<file path="src/rtl/store_monitor_pkg.sv">
// Shared types and constants for the store monitor: trace entry layout,
// sequence-number width and drop-counter saturation value.
package store_monitor_pkg;

  localparam int DATA_W = 16;
  localparam int SEQ_W = 8;
  localparam logic [SEQ_W-1:0] DROP_MAX = 8'd255;

  typedef struct packed {
    logic [DATA_W-1:0] addr;
    logic [DATA_W-1:0] data;
    logic [SEQ_W-1:0]  seq;
  } trace_entry_t;

endpackage

</file>
<file path="src/rtl/store_fifo.sv">
// First-word-fall-through FIFO of trace entries. The head output holds the
// most recently popped entry while the FIFO is empty.
module store_fifo
  import store_monitor_pkg::*;
#(
  parameter int DEPTH = 8
) (
  input  logic                     clk,
  input  logic                     reset,
  input  logic                     push,
  input  logic                     pop,
  input  trace_entry_t             wdata,
  output trace_entry_t             rdata,
  output logic [$clog2(DEPTH):0]   count,
  output logic                     full,
  output logic                     empty
);

  localparam int AW = $clog2(DEPTH);
  localparam logic [AW:0] DEPTH_C = (AW+1)'(DEPTH);

  trace_entry_t      mem_r [DEPTH];
  trace_entry_t      last_r;
  logic [AW-1:0]     wr_ptr_r;
  logic [AW-1:0]     rd_ptr_r;
  logic [AW:0]       count_r;
  logic              do_push_s;
  logic              do_pop_s;

  // Qualify requests: a pop needs data, a push needs room (or a same-cycle pop).
  always_comb begin
    do_pop_s  = pop && !empty;
    do_push_s = push && (!full || do_pop_s);
  end

  // Pointers and occupancy.
  always_ff @(posedge clk or posedge reset) begin
    if (reset) begin
      wr_ptr_r <= (AW)'(0);
      rd_ptr_r <= (AW)'(0);
      count_r  <= (AW+1)'(0);
    end else begin
      if (do_push_s) wr_ptr_r <= wr_ptr_r + (AW)'(1);
      if (do_pop_s)  rd_ptr_r <= rd_ptr_r + (AW)'(1);
      case ({do_push_s, do_pop_s})
        2'b10:   count_r <= count_r + (AW+1)'(1);
        2'b01:   count_r <= count_r - (AW+1)'(1);
        default: count_r <= count_r;
      endcase
    end
  end

  // Entry storage; slots are only read once written, so no reset is needed.
  always_ff @(posedge clk) begin
    if (do_push_s) mem_r[wr_ptr_r] <= wdata;
  end

  // Remember the last popped entry so the head holds steady when empty.
  always_ff @(posedge clk or posedge reset) begin
    if (reset) begin
      last_r <= '0;
    end else if (do_pop_s) begin
      last_r <= mem_r[rd_ptr_r];
    end else begin
      last_r <= last_r;
    end
  end

  assign rdata = empty ? last_r : mem_r[rd_ptr_r];
  assign count = count_r;
  assign full  = (count_r == DEPTH_C);
  assign empty = (count_r == (AW+1)'(0));

endmodule

</file>
<file path="src/rtl/store_monitor.sv">
// Snoops the data-memory write port, queues each store with a sequence number
// and flags overflow and the completion store.
module store_monitor
  import store_monitor_pkg::*;
#(
  parameter int              n          = 16,
  parameter int              DEPTH      = 8,
  parameter logic [n-1:0]    MATCH_ADDR = 16'd84,
  parameter logic [n-1:0]    MATCH_DATA = 16'h0096
) (
  input  logic                    clk,
  input  logic                    reset,
  input  logic                    enable,
  input  logic                    memwrite,
  input  logic [n-1:0]            dataadr,
  input  logic [n-1:0]            writedata,
  input  logic                    clear_sticky,
  output logic                    out_valid,
  input  logic                    out_ready,
  output logic [n-1:0]            out_addr,
  output logic [n-1:0]            out_data,
  output logic [SEQ_W-1:0]        out_seq,
  output logic [$clog2(DEPTH):0]  count,
  output logic                    full,
  output logic                    empty,
  output logic                    overflow,
  output logic [SEQ_W-1:0]        drop_count,
  output logic                    pass
);

  logic [SEQ_W-1:0] seq_r;
  logic [SEQ_W-1:0] drop_count_r;
  logic             overflow_r;
  logic             pass_r;
  logic             store_s;
  logic             pop_s;
  logic             push_s;
  logic             drop_s;
  logic             match_s;
  trace_entry_t     wdata_s;
  trace_entry_t     rdata_s;

  // Store classification: pushed, dropped, and completion match.
  always_comb begin
    store_s = enable && memwrite;
    pop_s   = !empty && out_ready;
    push_s  = store_s && (!full || pop_s);
    drop_s  = store_s && full && !pop_s;
    match_s = store_s && (dataadr == MATCH_ADDR) && (writedata == MATCH_DATA);
    wdata_s = '{addr: DATA_W'(dataadr), data: DATA_W'(writedata), seq: seq_r};
  end

  store_fifo #(.DEPTH(DEPTH)) u_fifo (
    .clk   (clk),
    .reset (reset),
    .push  (push_s),
    .pop   (pop_s),
    .wdata (wdata_s),
    .rdata (rdata_s),
    .count (count),
    .full  (full),
    .empty (empty)
  );

  // Sequence numbers advance on every store, kept or dropped.
  always_ff @(posedge clk or posedge reset) begin
    if (reset) begin
      seq_r <= 8'd0;
    end else if (store_s) begin
      seq_r <= seq_r + 8'd1;
    end else begin
      seq_r <= seq_r;
    end
  end

  // Sticky flags; a same-cycle set beats clear_sticky.
  always_ff @(posedge clk or posedge reset) begin
    if (reset) begin
      overflow_r   <= 1'b0;
      drop_count_r <= 8'd0;
      pass_r       <= 1'b0;
    end else begin
      if (drop_s) begin
        overflow_r   <= 1'b1;
        drop_count_r <= (drop_count_r == DROP_MAX) ? DROP_MAX : drop_count_r + 8'd1;
      end else if (clear_sticky) begin
        overflow_r   <= 1'b0;
        drop_count_r <= 8'd0;
      end else begin
        overflow_r   <= overflow_r;
        drop_count_r <= drop_count_r;
      end
      if (match_s) begin
        pass_r <= 1'b1;
      end else if (clear_sticky) begin
        pass_r <= 1'b0;
      end else begin
        pass_r <= pass_r;
      end
    end
  end

  assign out_valid  = !empty;
  assign out_addr   = n'(rdata_s.addr);
  assign out_data   = n'(rdata_s.data);
  assign out_seq    = rdata_s.seq;
  assign overflow   = overflow_r;
  assign drop_count = drop_count_r;
  assign pass       = pass_r;

endmodule
</file>
<file path="config.mk">
export PLATFORM = asap7
export DESIGN_NAME = store_monitor
export DESIGN_NICKNAME = d
export VERILOG_FILES = /design/src/rtl/store_monitor_pkg.sv /design/src/rtl/store_fifo.sv /design/src/rtl/store_monitor.sv
export SDC_FILE = /design/constraint.sdc
export NUM_CORES = 1
export LEC_CHECK = 0
export BUFFER_PORTS_ARGS = -buffer_cell BUFx4_ASAP7_75t_R
export CAP_MARGIN = 5
export CORE_UTILIZATION = 40
export CORNER = WC
export CTS_BUF_LIST = BUFx4_ASAP7_75t_R
export CTS_CLUSTER_SIZE = 28
export DETAILED_ROUTE_END_ITERATION = 16
export PLACE_DENSITY_LB_ADDON = 0.3
export SYNTH_ARGS = -nofsm -noshare
export SYNTH_HDL_FRONTEND = slang
export SYNTH_SLANG_ARGS = --single-unit
</file>
<file path="constraint.sdc">
# times in ps, capacitances in fF
create_clock -name clk -period 520 [get_ports clk]
set_input_delay 52 -clock clk [delete_from_list [all_inputs] [get_ports clk]]
set_output_delay 52 -clock clk [all_outputs]
set_load 10 [all_outputs]
</file>
# After elaboration in Yosys (flattened, before gate mapping)
# Memory sizes are Yosys's and may differ from the RTL's.
# Index checks and enable logic that the tools add are counted.
[classes] n_mux=10 eq_ne=6 addsub=6 n_reduce_logical=18
[ops] operator="two-way mux 40 bit" n=1
[ops] operator="two-way mux 8 bit" n=3
[ops] operator="adder 8 x 1 -> 8 bit, second input constant" n=2
[ops] operator="equality test 16 x 7 -> 1 bit, second input constant" n=1
[ops] operator="equality test 16 x 8 -> 1 bit, second input constant" n=1
[ops] operator="logical AND 1 bit" n=9
[ops] operator="equality test 8 bit, second input constant" n=1
[ops] operator="one-hot mux 4 bit (2 select lines)" n=1
[ops] operator="adder 3 x 1 -> 3 bit, second input constant" n=2
[ops] operator="nonzero test 2 bit" n=3
[ops] operator="two-way mux 1 bit" n=5
[ops] operator="adder 4 x 1 -> 4 bit, second input constant" n=1
[ops] operator="equality test 4 bit, second input constant" n=1
[ops] operator="zero test 4 bit" n=1
[ops] operator="subtractor 4 x 1 -> 4 bit, second input constant" n=1
[ops] operator="zero test 1 bit" n=3
[ops] operator="equality test 2 x 1 -> 1 bit, second input constant" n=1
[ops] operator="equality test 2 bit, second input constant" n=1
[ops] operator="logical OR 1 bit" n=2
[word_totals] mem_count=1 ff_bits=68 output_inout_bits=57 word_cells=51 input_bits=38 ram_bits=320
[mem_list] memory="u_fifo.mem_r" words=8 width=40 read_ports=1 rd_clocked_by_memory_dff=0 wr=1 line_no="store_fifo.sv:22" source="trace_entry_t mem_r [DEPTH];"

# Logic depth before layout (Yosys ltp)
# Gate-level depths: netlist of the first run.
[logic_depth] word_depth=8 depth_mapped=8 mapped_depth_nobuf=7

# Cells and area by module
# A second synthesis of the first run with hierarchy kept.
[unflattened] hier_cells=1975 area_unflattened_um2=278.901
[by_module_without_submodules] mod="store_fifo" cells_each=1862 seq_area_each_um2=112.266 instances=1 area_each_um2=263.417
[by_module_without_submodules] mod="store_monitor" cells_each=113 seq_area_each_um2=6.823 instances=1 area_each_um2=15.484

# Least setup slack after synthesis of the first run
# OpenSTA, ideal clock, no wires.
[synth_path] path_kind="reg-to-reg" startpoint="register u_fifo.count_r[3], in the netlist u_fifo.count[3]" endpoint="register u_fifo.count_r[2], in the netlist u_fifo.count[2]" stages_incl_launch_ff=8 required_ps=484.6 n_path_buf=1 setup_slack_ps=-0.5 period_less_slack_ps=520.5 setup_time_ps=35.4 arrival_time_ps=485.1 path_cell_list="DFFASRHQNx1 -> INVx1 -> OA211x2 -> BUFx2 -> FAx1 -> OR4x1 -> AND3x1 -> XNOR2x2"
[synth_between] elab_chain_cells=8
[synth_rtl] item="start, declared" line_no="store_fifo.sv:26" source="logic [AW:0] count_r;"
[synth_rtl] item="start signal, assigned" line_no="store_fifo.sv:41" source="count_r <= (AW+1)'(0);"
[synth_rtl] item="start signal, assigned" line_no="store_fifo.sv:46" source="2'b10: count_r <= count_r + (AW+1)'(1);"
[synth_rtl] item="start signal, assigned" line_no="store_fifo.sv:47" source="2'b01: count_r <= count_r - (AW+1)'(1);"
[synth_rtl] item="zero test 4 bit" line_no="store_fifo.sv:72" source="assign empty = (count_r == (AW+1)'(0));"
[synth_rtl] item="zero test 1 bit" line_no="store_fifo.sv:32, store_monitor.sv:46"
[synth_rtl] item="logical AND 1 bit" line_no="store_monitor.sv:46" source="pop_s = !empty && out_ready;"
[synth_rtl] item="logical OR 1 bit or logical AND 1 bit (tied branches)" line_no="store_monitor.sv:47, store_fifo.sv:32"
[synth_rtl] item="logical AND 1 bit or logical OR 1 bit (tied branches)" line_no="store_monitor.sv:47, store_fifo.sv:33"
[synth_rtl] item="logical AND 1 bit" line_no="store_fifo.sv:33" source="do_push_s = push && (!full || do_pop_s);"
[synth_rtl] item="equality test 2 x 1 -> 1 bit or equality test 2 bit (tied branches)" line_no="store_fifo.sv:45" source="case ({do_push_s, do_pop_s})"
[synth_rtl] item="one-hot mux 4 bit (2 select lines) or nonzero test 2 bit (tied branches)"
# Parallel ways exist; a longest one is shown, timed or not.
# A chain may end at the register's enable or synchronous reset.

# Final worst setup path of the first run
[layout_path] startpoint="register u_fifo.rd_ptr_r[0]" endpoint="output out_seq[2]"
[layout_between] elab_chain_cells=2
[layout_rtl] item="start, declared" line_no="store_fifo.sv:25" source="logic [AW-1:0] rd_ptr_r;"
[layout_rtl] item="start signal, assigned" line_no="store_fifo.sv:40" source="rd_ptr_r <= (AW)'(0);"
[layout_rtl] item="start signal, assigned" line_no="store_fifo.sv:44" source="if (do_pop_s) rd_ptr_r <= rd_ptr_r + (AW)'(1);"
[layout_rtl] item="memory read (8 x 40 bit)"
[layout_rtl] item="two-way mux 40 bit" line_no="store_fifo.sv:69" source="assign rdata = empty ? last_r : mem_r[rd_ptr_r];"
[layout_rtl] item="end, declared" line_no="store_monitor.sv:22" source="output logic [SEQ_W-1:0] out_seq,"
# No other way between the ends.

==> results of run 1 <==
==> worst max-delay path, delay by kind of cell (launching register included) <==
family	cells	cell delay (ps)
and+or+nand+nor	2	73
AOI/OAI and AO/OA	2	92
DFF	1	95
buffers and inverters	4	144
==> power by group through the flow <==
stage                     sequential, uW  clock, uW  combinational, uW
final                               1520        576               2800
after detailed placement            1550          0               2340
after floorplan                     1520          0               1960
after global routing                1540        606               2890
after global placement              1540          0               2320
after CTS                           1520        579               2700
==> worst paths after layout <==
kind	startpoint	end	cells after the start
min in group asynchronous	reset	drop_count[4]	5
min reg2reg	u_fifo.mem_r[6][28]	u_fifo.mem_r[6][28]	1
max	u_fifo.rd_ptr_r[0]	out_seq[2]	8
max reg2reg	u_fifo.count[3]	u_fifo.mem_r[5][1]	7
min	writedata[2]	u_fifo.mem_r[6][10]	5
max in group asynchronous	reset	u_fifo.last_r[5]	6
==> kinds of logic (layout without fill, tap and decap cells) <==
kind of cell / Yosys count / in the layout
other cells: 1 / 68
flops: 388 / 388
xor+xnor: 13 / 13
simple gates: 685 / 685
compound gates: 611 / 611
buf+inv: 496 / 832
fa+ha+maj: 1 / 1
==> final cells by class <==
type                    instances  area (sq um)
fillers                      3451           367
multi-input cells            1310           138
flip-flops and latches        388           119
repair buffers                419          46.3
inverters                     285          12.6
clock buffers                 117          11.9
well taps                     246          7.17
tie cells                      68          2.97
clock inverters                10         0.583
repair inverters                1        0.0875
==> what timing repair did <==
| item | CTS | global route |
|---|---|---|
| endpoints found under the setup margin | 41 | 82 |
| hold endpoints to repair | 301 | 11 |
| gates cloned | 22 | 4 |
| setup buffers | 66 | 29 |
| gates resized for setup | 208 | 28 |
| pin swaps | 97 | 57 |
| hold buffers | 103 | 4 |
==> through the flow <==
stage / instance area (sq um) / cells / hold slack, ps / utilization
after global placement: 299 / 2490 / 77.9 / 0.424
final: 339 / 2844 / 13.1 / 0.480
after floorplan: 289 / 2262 / 64.7 / -
after global routing: 339 / 2844 / 0.770 / 0.480
after CTS: 334 / 2808 / 0.806 / 0.473
after detailed placement: 299 / 2490 / 78.1 / 0.424
==> placed cells by master (no fill, tap or decap), types with 47 or more instances in the layout <==
master and count:
DFFHQNx1 320, BUFx2 224, OA21x2 67, AND3x1 148
NOR2x1 117, AO21x1 236, OR3x1 91, NAND2x1 164
OR4x1 53, BUFx6f 71, AND2x2 47, DFFASRHQNx1 68
INVx1 278, TIEHIx1 68, OA211x2 169, AO31x2 80
BUFx4 169
==> layer usage <==
layer / vias up / GRT usage
M3: 1584 / 0.228
M1: 8075 / -
M5: 4 / 0.0239
M6: 0 / 0
M2: 12300 / 0.266
M4: 219 / 0.0261
M7: - / 0
==> sequential cells by signal, indices dropped and copies added (netlist names) <==
| register | count |
|---|---|
| u_fifo.mem_r | 320 |
| u_fifo.last_r | 40 |
| drop_count | 8 |
| seq_r | 8 |
| u_fifo.count | 4 |
| u_fifo.rd_ptr_r | 3 |
| u_fifo.wr_ptr_r | 3 |
| overflow | 1 |
| pass | 1 |
==> out/results.ini, run 1 <==
[clocking]
clockBufferDepth=3
clockRootBuffer=BUFx4
htreeDepth=3
clk_latency_ps=154
cts.sinks=388
cts_buffers=73
clk_pin_slew_ps=27
cts_tree=built

[detailed_routing]
routed_wl_microns=7900
wire_per_inst_microns=2.78
drc=0
drt-pass1-iter-count=7
wl_m3_microns=3880
drt_iter0_drc=421
routed.top_layer=M6
viasPerCell=7.82
dr_wl_m4_microns=895
m2_length_microns=2910
drt.antenna.violating_nets=0
vias=22200

[sta]
finalSetupViolCount=40
fin_setup_tns_ps=-3660
setup_ws_ps=-97.9
fin_worst_skew_ps=11.2
max-slew-margin-rel=0.137
finalHoldViolCount=0
max_slew.worst_pin.slew_ps=276
fin_crit_sh=1.19
min_period_ps=618
max_clock_freq_mhz=1620
rsz0062_at_grt=true
finalMaxSlewViolations=0

[logic_synthesis]
yosysWarnings=1
syn-cell-area_sq_um=286
yosysSeqAreaShare=0.417
synth_most_common_cell=DFFHQNx1
synth-compound-area-share=0.256
synth_cells=2195
ys_top_cells_by_count=320 x DFFHQNx1, 282 x INVx1, 236 x AO21x1, 171 x NAND2x1, 169 x OA211x2
synth_top_flop_cell=DFFHQNx1
synth_seq_cells=388
synthAdderAreaFrac=0.000714
synth.distinct_cells=34
synth_area_leaders=DFFHQNx1 33%, DFFASRHQNx1 9.0%, AO21x1 7.2%
synth-simple-area-share=0.217
synth_area_leader_cell=DFFHQNx1
synth_xor_xnor_area_share=0.00730
async_reset_ff_frac=0.175
avgSynthCellArea_sq_um=0.130
synth_top_area_share=0.327
synth_comb_area_leader=compound AO/OA/AOI/OAI gates

[power_and_ir_drop]
p_int_uw=2980
p_total_uw=4900
clkPwrFrac=0.118
pwr-share-comb=0.572
p_sw_uw=1910
netSwitchingFraction=0.390
peakVddDrop_mv=8.16
seqPwrFrac=0.311
p_leak_uw=3.89
power_density_mw_per_mm2=14500

[setup_path]
max_stage_delay_ps=95
worstPathCellList=BUFx6f -> BUFx12f -> BUFx12f -> NAND2x1 -> OA211x2 -> OR3x1 -> AO31x2 -> BUFx6f
start_kind=flip-flop
cp.arrival_ps=566
crit_slowest_cell=DFFASRHQNx1
endpoint_kind=primary output
criticalPathCategory=flip-flop to primary output
worstPathMaxFanout=8
cp.required_ps=468
r2r_setup_slack_ps=12

[final_layout]
finalNetCount=2585
diodes=0
drive_gt1_frac=0.366
area_growth_pct=18.5

[run_status]
violations=setup timing
outcome=complete, but fails checks

[global_route]
grt_max_degree=83
grt_pass1_vias=19700
grt_pass1_wl_microns=11500
grt-ovfl-total=0
grt_util_all_layers=0.112

[floorplan]
dieArea_sq_um=825
fp.dieW_microns=28.7
io_pins=95
rows=98
die-height_microns=28.7
start_util=0.405
core_sq_um=706

[placement]
finalWeightedCongestion=0.561
place.detailed.hpwl_microns=4520
io_buffers=94
place_ws_ps=23.1

[flow_run]
drv_cap=0

[worst_hold_path]
hold_path.class=input pin to flip-flop

No activity file was read; power rests on OpenSTA's default activity.
==> inputs of run 2 (changes only) <==
--- a/config.mk
+++ b/config.mk
@@ -15,4 +15,6 @@
 export PLACE_DENSITY_LB_ADDON = 0.3
 export SYNTH_ARGS = -nofsm -noshare
 export SYNTH_HDL_FRONTEND = slang
+export SYNTH_HIERARCHICAL = 1
+export SYNTH_MINIMUM_KEEP_SIZE = 0
 export SYNTH_SLANG_ARGS = --single-unit
==> out/results.ini, run 2 <==
[setup_path]
endpoint_kind=primary output  ; unchanged
start_kind=flip-flop  ; unchanged
criticalPathCategory=flip-flop to primary output  ; unchanged
cp.required_ps=468  ; about the same
worstPathMaxFanout=19  ; was 8
cp.arrival_ps=564  ; was 566 ps

[clocking]
cts.sinks=388  ; unchanged
clk_pin_slew_ps=29  ; was 27 ps
htreeDepth=3  ; unchanged
clockRootBuffer=BUFx4  ; unchanged
cts_buffers=72  ; was 73
clockBufferDepth=3  ; unchanged
cts_tree=built  ; unchanged
clk_latency_ps=154  ; about the same

[power_and_ir_drop]
p_sw_uw=2110  ; was 1910 uW
seqPwrFrac=0.322  ; was 0.311
p_leak_uw=4.60  ; was 3.89 uW
p_total_uw=5170  ; was 4900 uW
power_density_mw_per_mm2=14500  ; about the same
netSwitchingFraction=0.408  ; was 0.390
pwr-share-comb=0.572  ; about the same
peakVddDrop_mv=8.49  ; was 8.16 mV
clkPwrFrac=0.106  ; was 0.118
p_int_uw=3060  ; was 2980 uW

[logic_synthesis]
synth_seq_cells=388  ; unchanged
synth_top_area_share=0.335  ; was 0.327
synth_area_leaders=DFFHQNx1 33%, NAND2x1 12%, AOI21x1 10%  ; was DFFHQNx1 33%, DFFASRHQNx1 9.0%, AO21x1 7.2%
yosysWarnings=33  ; was 1
avgSynthCellArea_sq_um=0.141  ; was 0.130 sq um
yosysSeqAreaShare=0.427  ; was 0.417
synth_top_flop_cell=DFFHQNx1  ; unchanged
synth_cells=1975  ; was 2,195
synth_area_leader_cell=DFFHQNx1  ; unchanged
synth.distinct_cells=41  ; was 34
ys_top_cells_by_count=393 x NAND2x1, 320 x DFFHQNx1, 310 x AO21x1, 243 x AOI21x1, 123 x BUFx2  ; was 320 x DFFHQNx1, 282 x INVx1, 236 x AO21x1, 171 x NAND2x1, 169 x OA211x2
async_reset_ff_frac=0.175  ; unchanged
synth_most_common_cell=NAND2x1  ; was DFFHQNx1
syn-cell-area_sq_um=279  ; was 286 sq um

[floorplan]
die-height_microns=28.4  ; was 28.7 microns
dieArea_sq_um=807  ; was 825 sq um
io_pins=95  ; unchanged
core_sq_um=690  ; was 706 sq um
rows=97  ; was 98
fp.dieW_microns=28.4  ; was 28.7 microns
start_util=0.404  ; was 0.405

[final_layout]
diodes=0  ; unchanged
largest_reg_flops=320  ; unchanged
fin_cells=2693  ; was 2,844
top_regs=u_fifo/mem_r x320, u_fifo/last_r x40  ; was u_fifo.mem_r x320, u_fifo.last_r x40
top_register=u_fifo/mem_r  ; was u_fifo.mem_r
finalNetCount=2441  ; was 2,585
fillers=3217  ; was 3,451
final_common_cell=NAND2x1  ; was DFFHQNx1
layout_common_cells=373 x NAND2x1, 320 x DFFHQNx1, 310 x AO21x1, 243 x AOI21x1, 159 x BUFx2  ; was 320 x DFFHQNx1, 278 x INVx1, 236 x AO21x1, 224 x BUFx2
design_area_sq_um=356  ; was 339 sq um
area_growth_pct=27.8  ; was 18.5%
drive_gt1_frac=0.361  ; was 0.366

[sta]
max_clock_freq_mhz=1620  ; about the same
finalSetupViolCount=324  ; was 40
setup_ws_ps=-96.2  ; was -97.9 ps
finalMaxSlewViolations=0  ; unchanged
fin_worst_skew_ps=13.0  ; was 11.2 ps
whs_ps=18.4  ; was 13.1 ps
max-slew-margin-rel=0.128  ; was 0.137
rsz0062_at_grt=true  ; unchanged
max_slew.worst_pin.slew_ps=279  ; was 276 ps
finalHoldViolCount=0  ; unchanged
fin_setup_tns_ps=-12273  ; was -3660 ps
min_period_ps=616  ; was 618 ps
fin_crit_sh=1.19  ; about the same

[placement]
place_area_sq_um=302  ; was 299 sq um
dp.cells=2338  ; was 2,490
io_buffers=94  ; unchanged
place.detailed.hpwl_microns=4570  ; was 4520 microns
finalWeightedCongestion=0.555  ; was 0.561

[global_route]
grt_pass1_wl_microns=11400  ; was 11,500 microns
grt_util_all_layers=0.115  ; was 0.112
grt_max_degree=41  ; was 83
grt-ovfl-total=0  ; unchanged
grt_pass1_vias=19200  ; was 19,700

[flow_run]
drv_cap=0  ; unchanged

[detailed_routing]
drt_iter0_drc=521  ; was 421
drt.antenna.violating_nets=0  ; unchanged
drt-pass1-iter-count=5  ; was 7
viasPerCell=7.97  ; was 7.82
vias=21500  ; was 22,200
routed_wl_microns=7960  ; was 7900 microns
drc=0  ; unchanged
wire_per_inst_microns=2.96  ; was 2.78 microns

[worst_hold_path]
hold_path.class=input pin to flip-flop  ; unchanged

[run_status]
outcome=complete, but fails checks  ; unchanged
violations=setup timing  ; unchanged

[run 2: changes by cell type in the layout (fill, tap and decap cells not counted), moves of 82 or more]
cell	previous run	this run
AND3x1	148	47
AOI21x1	40	243
INVx1	278	76
NAND2x1	164	373
NOR2x1	117	11
OA211x2	169	8
OR3x1	91	9
[run 2: kinds of logic (layout without fill, tap and decap cells)]
family | Yosys count | count (layout) | synth area share
other cells | 2 | 68 | 0.000314
compound gates | 758 | 759 | 0.321
simple gates | 556 | 557 | 0.178
flops | 388 | 388 | 0.427
xor+xnor | 11 | 11 | 0.00643
buf+inv | 259 | 666 | 0.0665
fa+ha+maj | 1 | 1 | 0.000732
[run 2: per-layer routing]
layer	wire length [microns]	track usage	vias to the layer above
M7	0	0	-
M6	0	0	0
M5	207	0.0213	0
M4	839	0.0312	201
M3	3950	0.238	1486
M2	2970	0.266	12100
M1	-	-	7683
[run 2: timing repair]
| action | in CTS | in global routing |
|---|---|---|
| resized for setup | 392 | 112 |
| gates cloned | 45 | 9 |
| hold buffers | 81 | 3 |
| endpoints found under the hold margin | 321 | 2 |
| setup buffers | 81 | 23 |
| pin swaps | 60 | 44 |
| endpoints found under the setup margin | 399 | 370 |
[run 2: final cells by class]
cell class                      count  area [sq um]  area share
Tap cell                          243          7.09      0.0199
Clock buffer                      105          10.7      0.0301
Timing Repair inverter              2         0.160    0.000450
Sequential cell                   388           119       0.334
Clock inverter                     17         0.991     0.00278
Inverter                           83          3.98      0.0112
Timing Repair Buffer              459          65.6       0.184
Tie cell                           68          2.97     0.00835
Multi-Input combinational cell   1328           146       0.409
[run 2: critical path: stages (launching register included)]
cell and delay, ps:
DFFASRHQNx1 102, BUFx6f 46, BUFx12f 38, BUFx16f 39, NAND2x1 33, AO33x2 55, OA31x2 44, BUFx6f 35
[run 2: path summary, 6_finish.rpt]
check	startpoint	end	slack (ps)	cells past startpoint
max in group asynchronous	reset	u_fifo/last_r[30]	329	6
min reg2reg	u_fifo/mem_r[5][37]	u_fifo/mem_r[5][37]	82	1
min in group asynchronous	reset	drop_count[3]	40	4
min	dataadr[15]	u_fifo/mem_r[0][39]	18	4
max reg2reg	u_fifo/count[2]	u_fifo/mem_r[5][1]	-55	13
max	u_fifo/rd_ptr_r[0]	out_seq[3]	-96	7
[run 2: metrics by stage]
| step | setup WS (ps) | util |
|---|---|---|
| floorplan | -151 | - |
| global placement | -50.5 | 0.438 |
| detailed placement | -53.5 | 0.438 |
| CTS | -91.5 | 0.505 |
| global route | -118 | 0.516 |
| finish | -96.2 | 0.516 |
[run 2: power by group through the flow]
stage,Sequential (uW),Combinational (uW),Clock (uW)
global route,1690,3050,576
detailed placement,1680,2450,0
global placement,1680,2430,0
finish,1670,2960,549
floorplan,1650,2080,0
CTS,1660,2860,549
==> inputs of run 3 (changes only) <==
--- a/config.mk
+++ b/config.mk
@@ -12,7 +12,7 @@
 export CTS_BUF_LIST = BUFx4_ASAP7_75t_R
 export CTS_CLUSTER_SIZE = 28
 export DETAILED_ROUTE_END_ITERATION = 16
-export PLACE_DENSITY_LB_ADDON = 0.3
+export PLACE_DENSITY = 0.63
 export SYNTH_ARGS = -nofsm -noshare
 export SYNTH_HDL_FRONTEND = slang
 export SYNTH_HIERARCHICAL = 1
==> out/results.ini, run 3 (same netlist as run 2, synthesis figures left out) <==
[setup_path]
crit_slowest_cell=DFFASRHQNx1  ; unchanged
endpoint_kind=primary output  ; unchanged
max_stage_delay_ps=114  ; was 102 ps
critPathBufInv=4  ; unchanged
cp_top_family=buffers and inverters  ; unchanged
cp.arrival_ps=561  ; was 564 ps
path_depth=7  ; unchanged
criticalPathCategory=flip-flop to primary output  ; unchanged
worstPathCellList=BUFx3 -> INVx3 -> AND2x4 -> BUFx12f -> AO33x2 -> OA31x2 -> BUFx6f  ; was BUFx6f -> BUFx12f -> BUFx16f -> NAND2x1 -> AO33x2 -> OA31x2 -> BUFx6f
start_kind=flip-flop  ; unchanged
r2r_cells=14  ; was 13
cp.required_ps=468  ; about the same
worstPathMaxFanout=11  ; was 19

[run_status]
violations=setup timing  ; unchanged
outcome=complete, but fails checks  ; unchanged

[placement]
place_area_sq_um=302  ; about the same
place.detailed.hpwl_microns=4650  ; was 4570 microns
dp.cells=2338  ; unchanged
finalWeightedCongestion=0.555  ; about the same
io_buffers=94  ; unchanged

[sta]
fin_setup_tns_ps=-21245  ; was -12,273 ps
finalSetupViolCount=366  ; was 324
setup_ws_ps=-93.2  ; was -96.2 ps
rsz0062_at_grt=true  ; unchanged
fin_worst_skew_ps=15.7  ; was 13.0 ps
max_slew.worst_pin.slew_ps=272  ; was 279 ps
min_period_ps=613  ; was 616 ps
finalHoldViolCount=0  ; unchanged
max-slew-margin-rel=0.149  ; was 0.128
fin_crit_sh=1.18  ; was 1.19
finalMaxSlewViolations=0  ; unchanged
max_clock_freq_mhz=1630  ; was 1620 MHz

[detailed_routing]
drt.antenna.violating_nets=0  ; unchanged
vias=21900  ; was 21,500
drt_iter0_drc=499  ; was 521
routed_wl_microns=8560  ; was 7960 microns
drt-pass1-iter-count=5  ; unchanged
dr_wl_m4_microns=955  ; was 839 microns
drc=0  ; unchanged
wl_m3_microns=4270  ; was 3950 microns
viasPerCell=8.02  ; was 7.97
wire_per_inst_microns=3.13  ; was 2.96 microns
m2_length_microns=3050  ; was 2970 microns

[clocking]
clockRootBuffer=BUFx4  ; unchanged
cts_buffers=74  ; was 72
htreeDepth=3  ; unchanged
cts_tree=built  ; unchanged
clockBufferDepth=3  ; unchanged
cts.sinks=388  ; unchanged
clk_pin_slew_ps=30  ; was 29 ps
clk_latency_ps=158  ; was 154 ps

[power_and_ir_drop]
peakVddDrop_mv=8.94  ; was 8.49 mV
power_density_mw_per_mm2=14500  ; about the same
p_leak_uw=4.78  ; was 4.60 uW

[global_route]
globalRoutem3Util=0.258  ; was 0.238
top_usage_layer=M2  ; unchanged
grt_pass1_vias=19400  ; was 19,200
m4_usage=0.0305  ; was 0.0312
grt_pass1_wl_microns=12000  ; was 11,400 microns
grt_max_degree=32  ; was 41
grtUsagem2=0.280  ; was 0.266
grt-ovfl-total=0  ; unchanged
grt_util_all_layers=0.123  ; was 0.115

[floorplan]
dieArea_sq_um=807  ; unchanged
fp.dieW_microns=28.4  ; unchanged
rows=97  ; unchanged
io_pins=95  ; unchanged
die-height_microns=28.4  ; unchanged
start_util=0.404  ; unchanged
core_sq_um=690  ; unchanged

[final_layout]
top_regs=u_fifo/mem_r x320, u_fifo/last_r x40  ; unchanged
area_growth_pct=29.6  ; was 27.8%
diodes=0  ; unchanged
fillers=3123  ; was 3,217
finalNetCount=2471  ; was 2,441
final_common_cell=NAND2x1  ; unchanged
design_area_sq_um=362  ; was 356 sq um
fin_cells=2735  ; was 2,693
layout_common_cells=389 x NAND2x1, 320 x DFFHQNx1, 310 x AO21x1, 243 x AOI21x1, 167 x BUFx4  ; was 373 x NAND2x1, 320 x DFFHQNx1, 310 x AO21x1, 243 x AOI21x1, 159 x BUFx2
drive_gt1_frac=0.366  ; was 0.361
largest_reg_flops=320  ; unchanged
top_register=u_fifo/mem_r  ; unchanged

[worst_hold_path]
hold_path.class=input pin to flip-flop  ; unchanged
whs_path_depth=4  ; unchanged

[flow_run]
drv_cap=0  ; unchanged

[run 3: changes by cell type in the layout (fill, tap and decap cells not counted), sizes merged]
cell	before	now
AND2	26	30
BUF	564	597
INV	102	106
OA21	5	6
[run 3: where the power goes]
group	switching [uW]	internal [uW]	total [uW]	leakage (uW)
sequential	319	1340	1660	1.16
combinational	1550	1430	2980	3.42
clock	275	312	587	0.204
[run 3: stage by stage]
| stage | power [uW] | util | setup WS [ps] | hold slack [ps] |
|---|---|---|---|---|
| 6_report | 5230 | 0.524 | -93.2 | 15.0 |
| 5_1_grt | 5370 | 0.524 | -111 | 0.906 |
| 2_1_floorplan | 3730 | - | -151 | 44.6 |
| 3_5_place_dp | 4140 | 0.437 | -33.2 | 80.6 |
| 4_1_cts | 5130 | 0.514 | -87.8 | 0.499 |
| 3_3_place_gp | 4110 | 0.437 | -28.8 | 80.3 |
[run 3: timing repair]
item,in CTS,in global routing
hold buffers,82,4
gates resized for setup,448,79
setup buffers,68,38
endpoints found under the hold margin,312,2
gates cloned,68,12
pin swaps,64,34
endpoints found under the setup margin,348,393
[run 3: area by class of cell]
type                    count  area (sq um)  area share
multi-input cells        1333           146       0.403
well taps                 243          7.09      0.0196
inverters                  83          4.02      0.0111
repair inverters            1         0.102    0.000282
clock inverters            22          1.30     0.00359
flip-flops and latches    388           119       0.329
tie cells                  68          2.97     0.00823
repair buffers            483          69.6       0.192
clock buffers             114          11.6      0.0322
[run 3: worst reg2reg max path: cells and delay by family, from the launching register on]
kind / cells / stage delay [ps]
adders and majority gates: 1 / 60
DFF: 1 / 100
buffers and inverters: 6 / 139
AOI/OAI and AO/OA: 3 / 147
and+or+nand+nor: 4 / 156
[run 3: final timing paths]
| kind | from | end | slack, ps |
|---|---|---|---|
| setup / recovery | u_fifo/rd_ptr_r[2] | out_addr[14] | -93 |
| hold / removal | writedata[1] | u_fifo/mem_r[4][9] | 15 |
| setup reg to reg | u_fifo/count[2] | u_fifo/count[2] | -85 |
| hold reg to reg | u_fifo/mem_r[5][37] | u_fifo/mem_r[5][37] | 83 |
| max in group asynchronous | reset | u_fifo/last_r[35] | 393 |
| min in group asynchronous | reset | u_fifo/last_r[8] | 18 |
[run 3: metal layers]
metal  vias up  part of all wire
M1        7761                 -
M7           -                 0
M4         241              0.11
M5           3             0.032
M6           0           0.00023
M2       12200              0.36
M3        1708              0.50
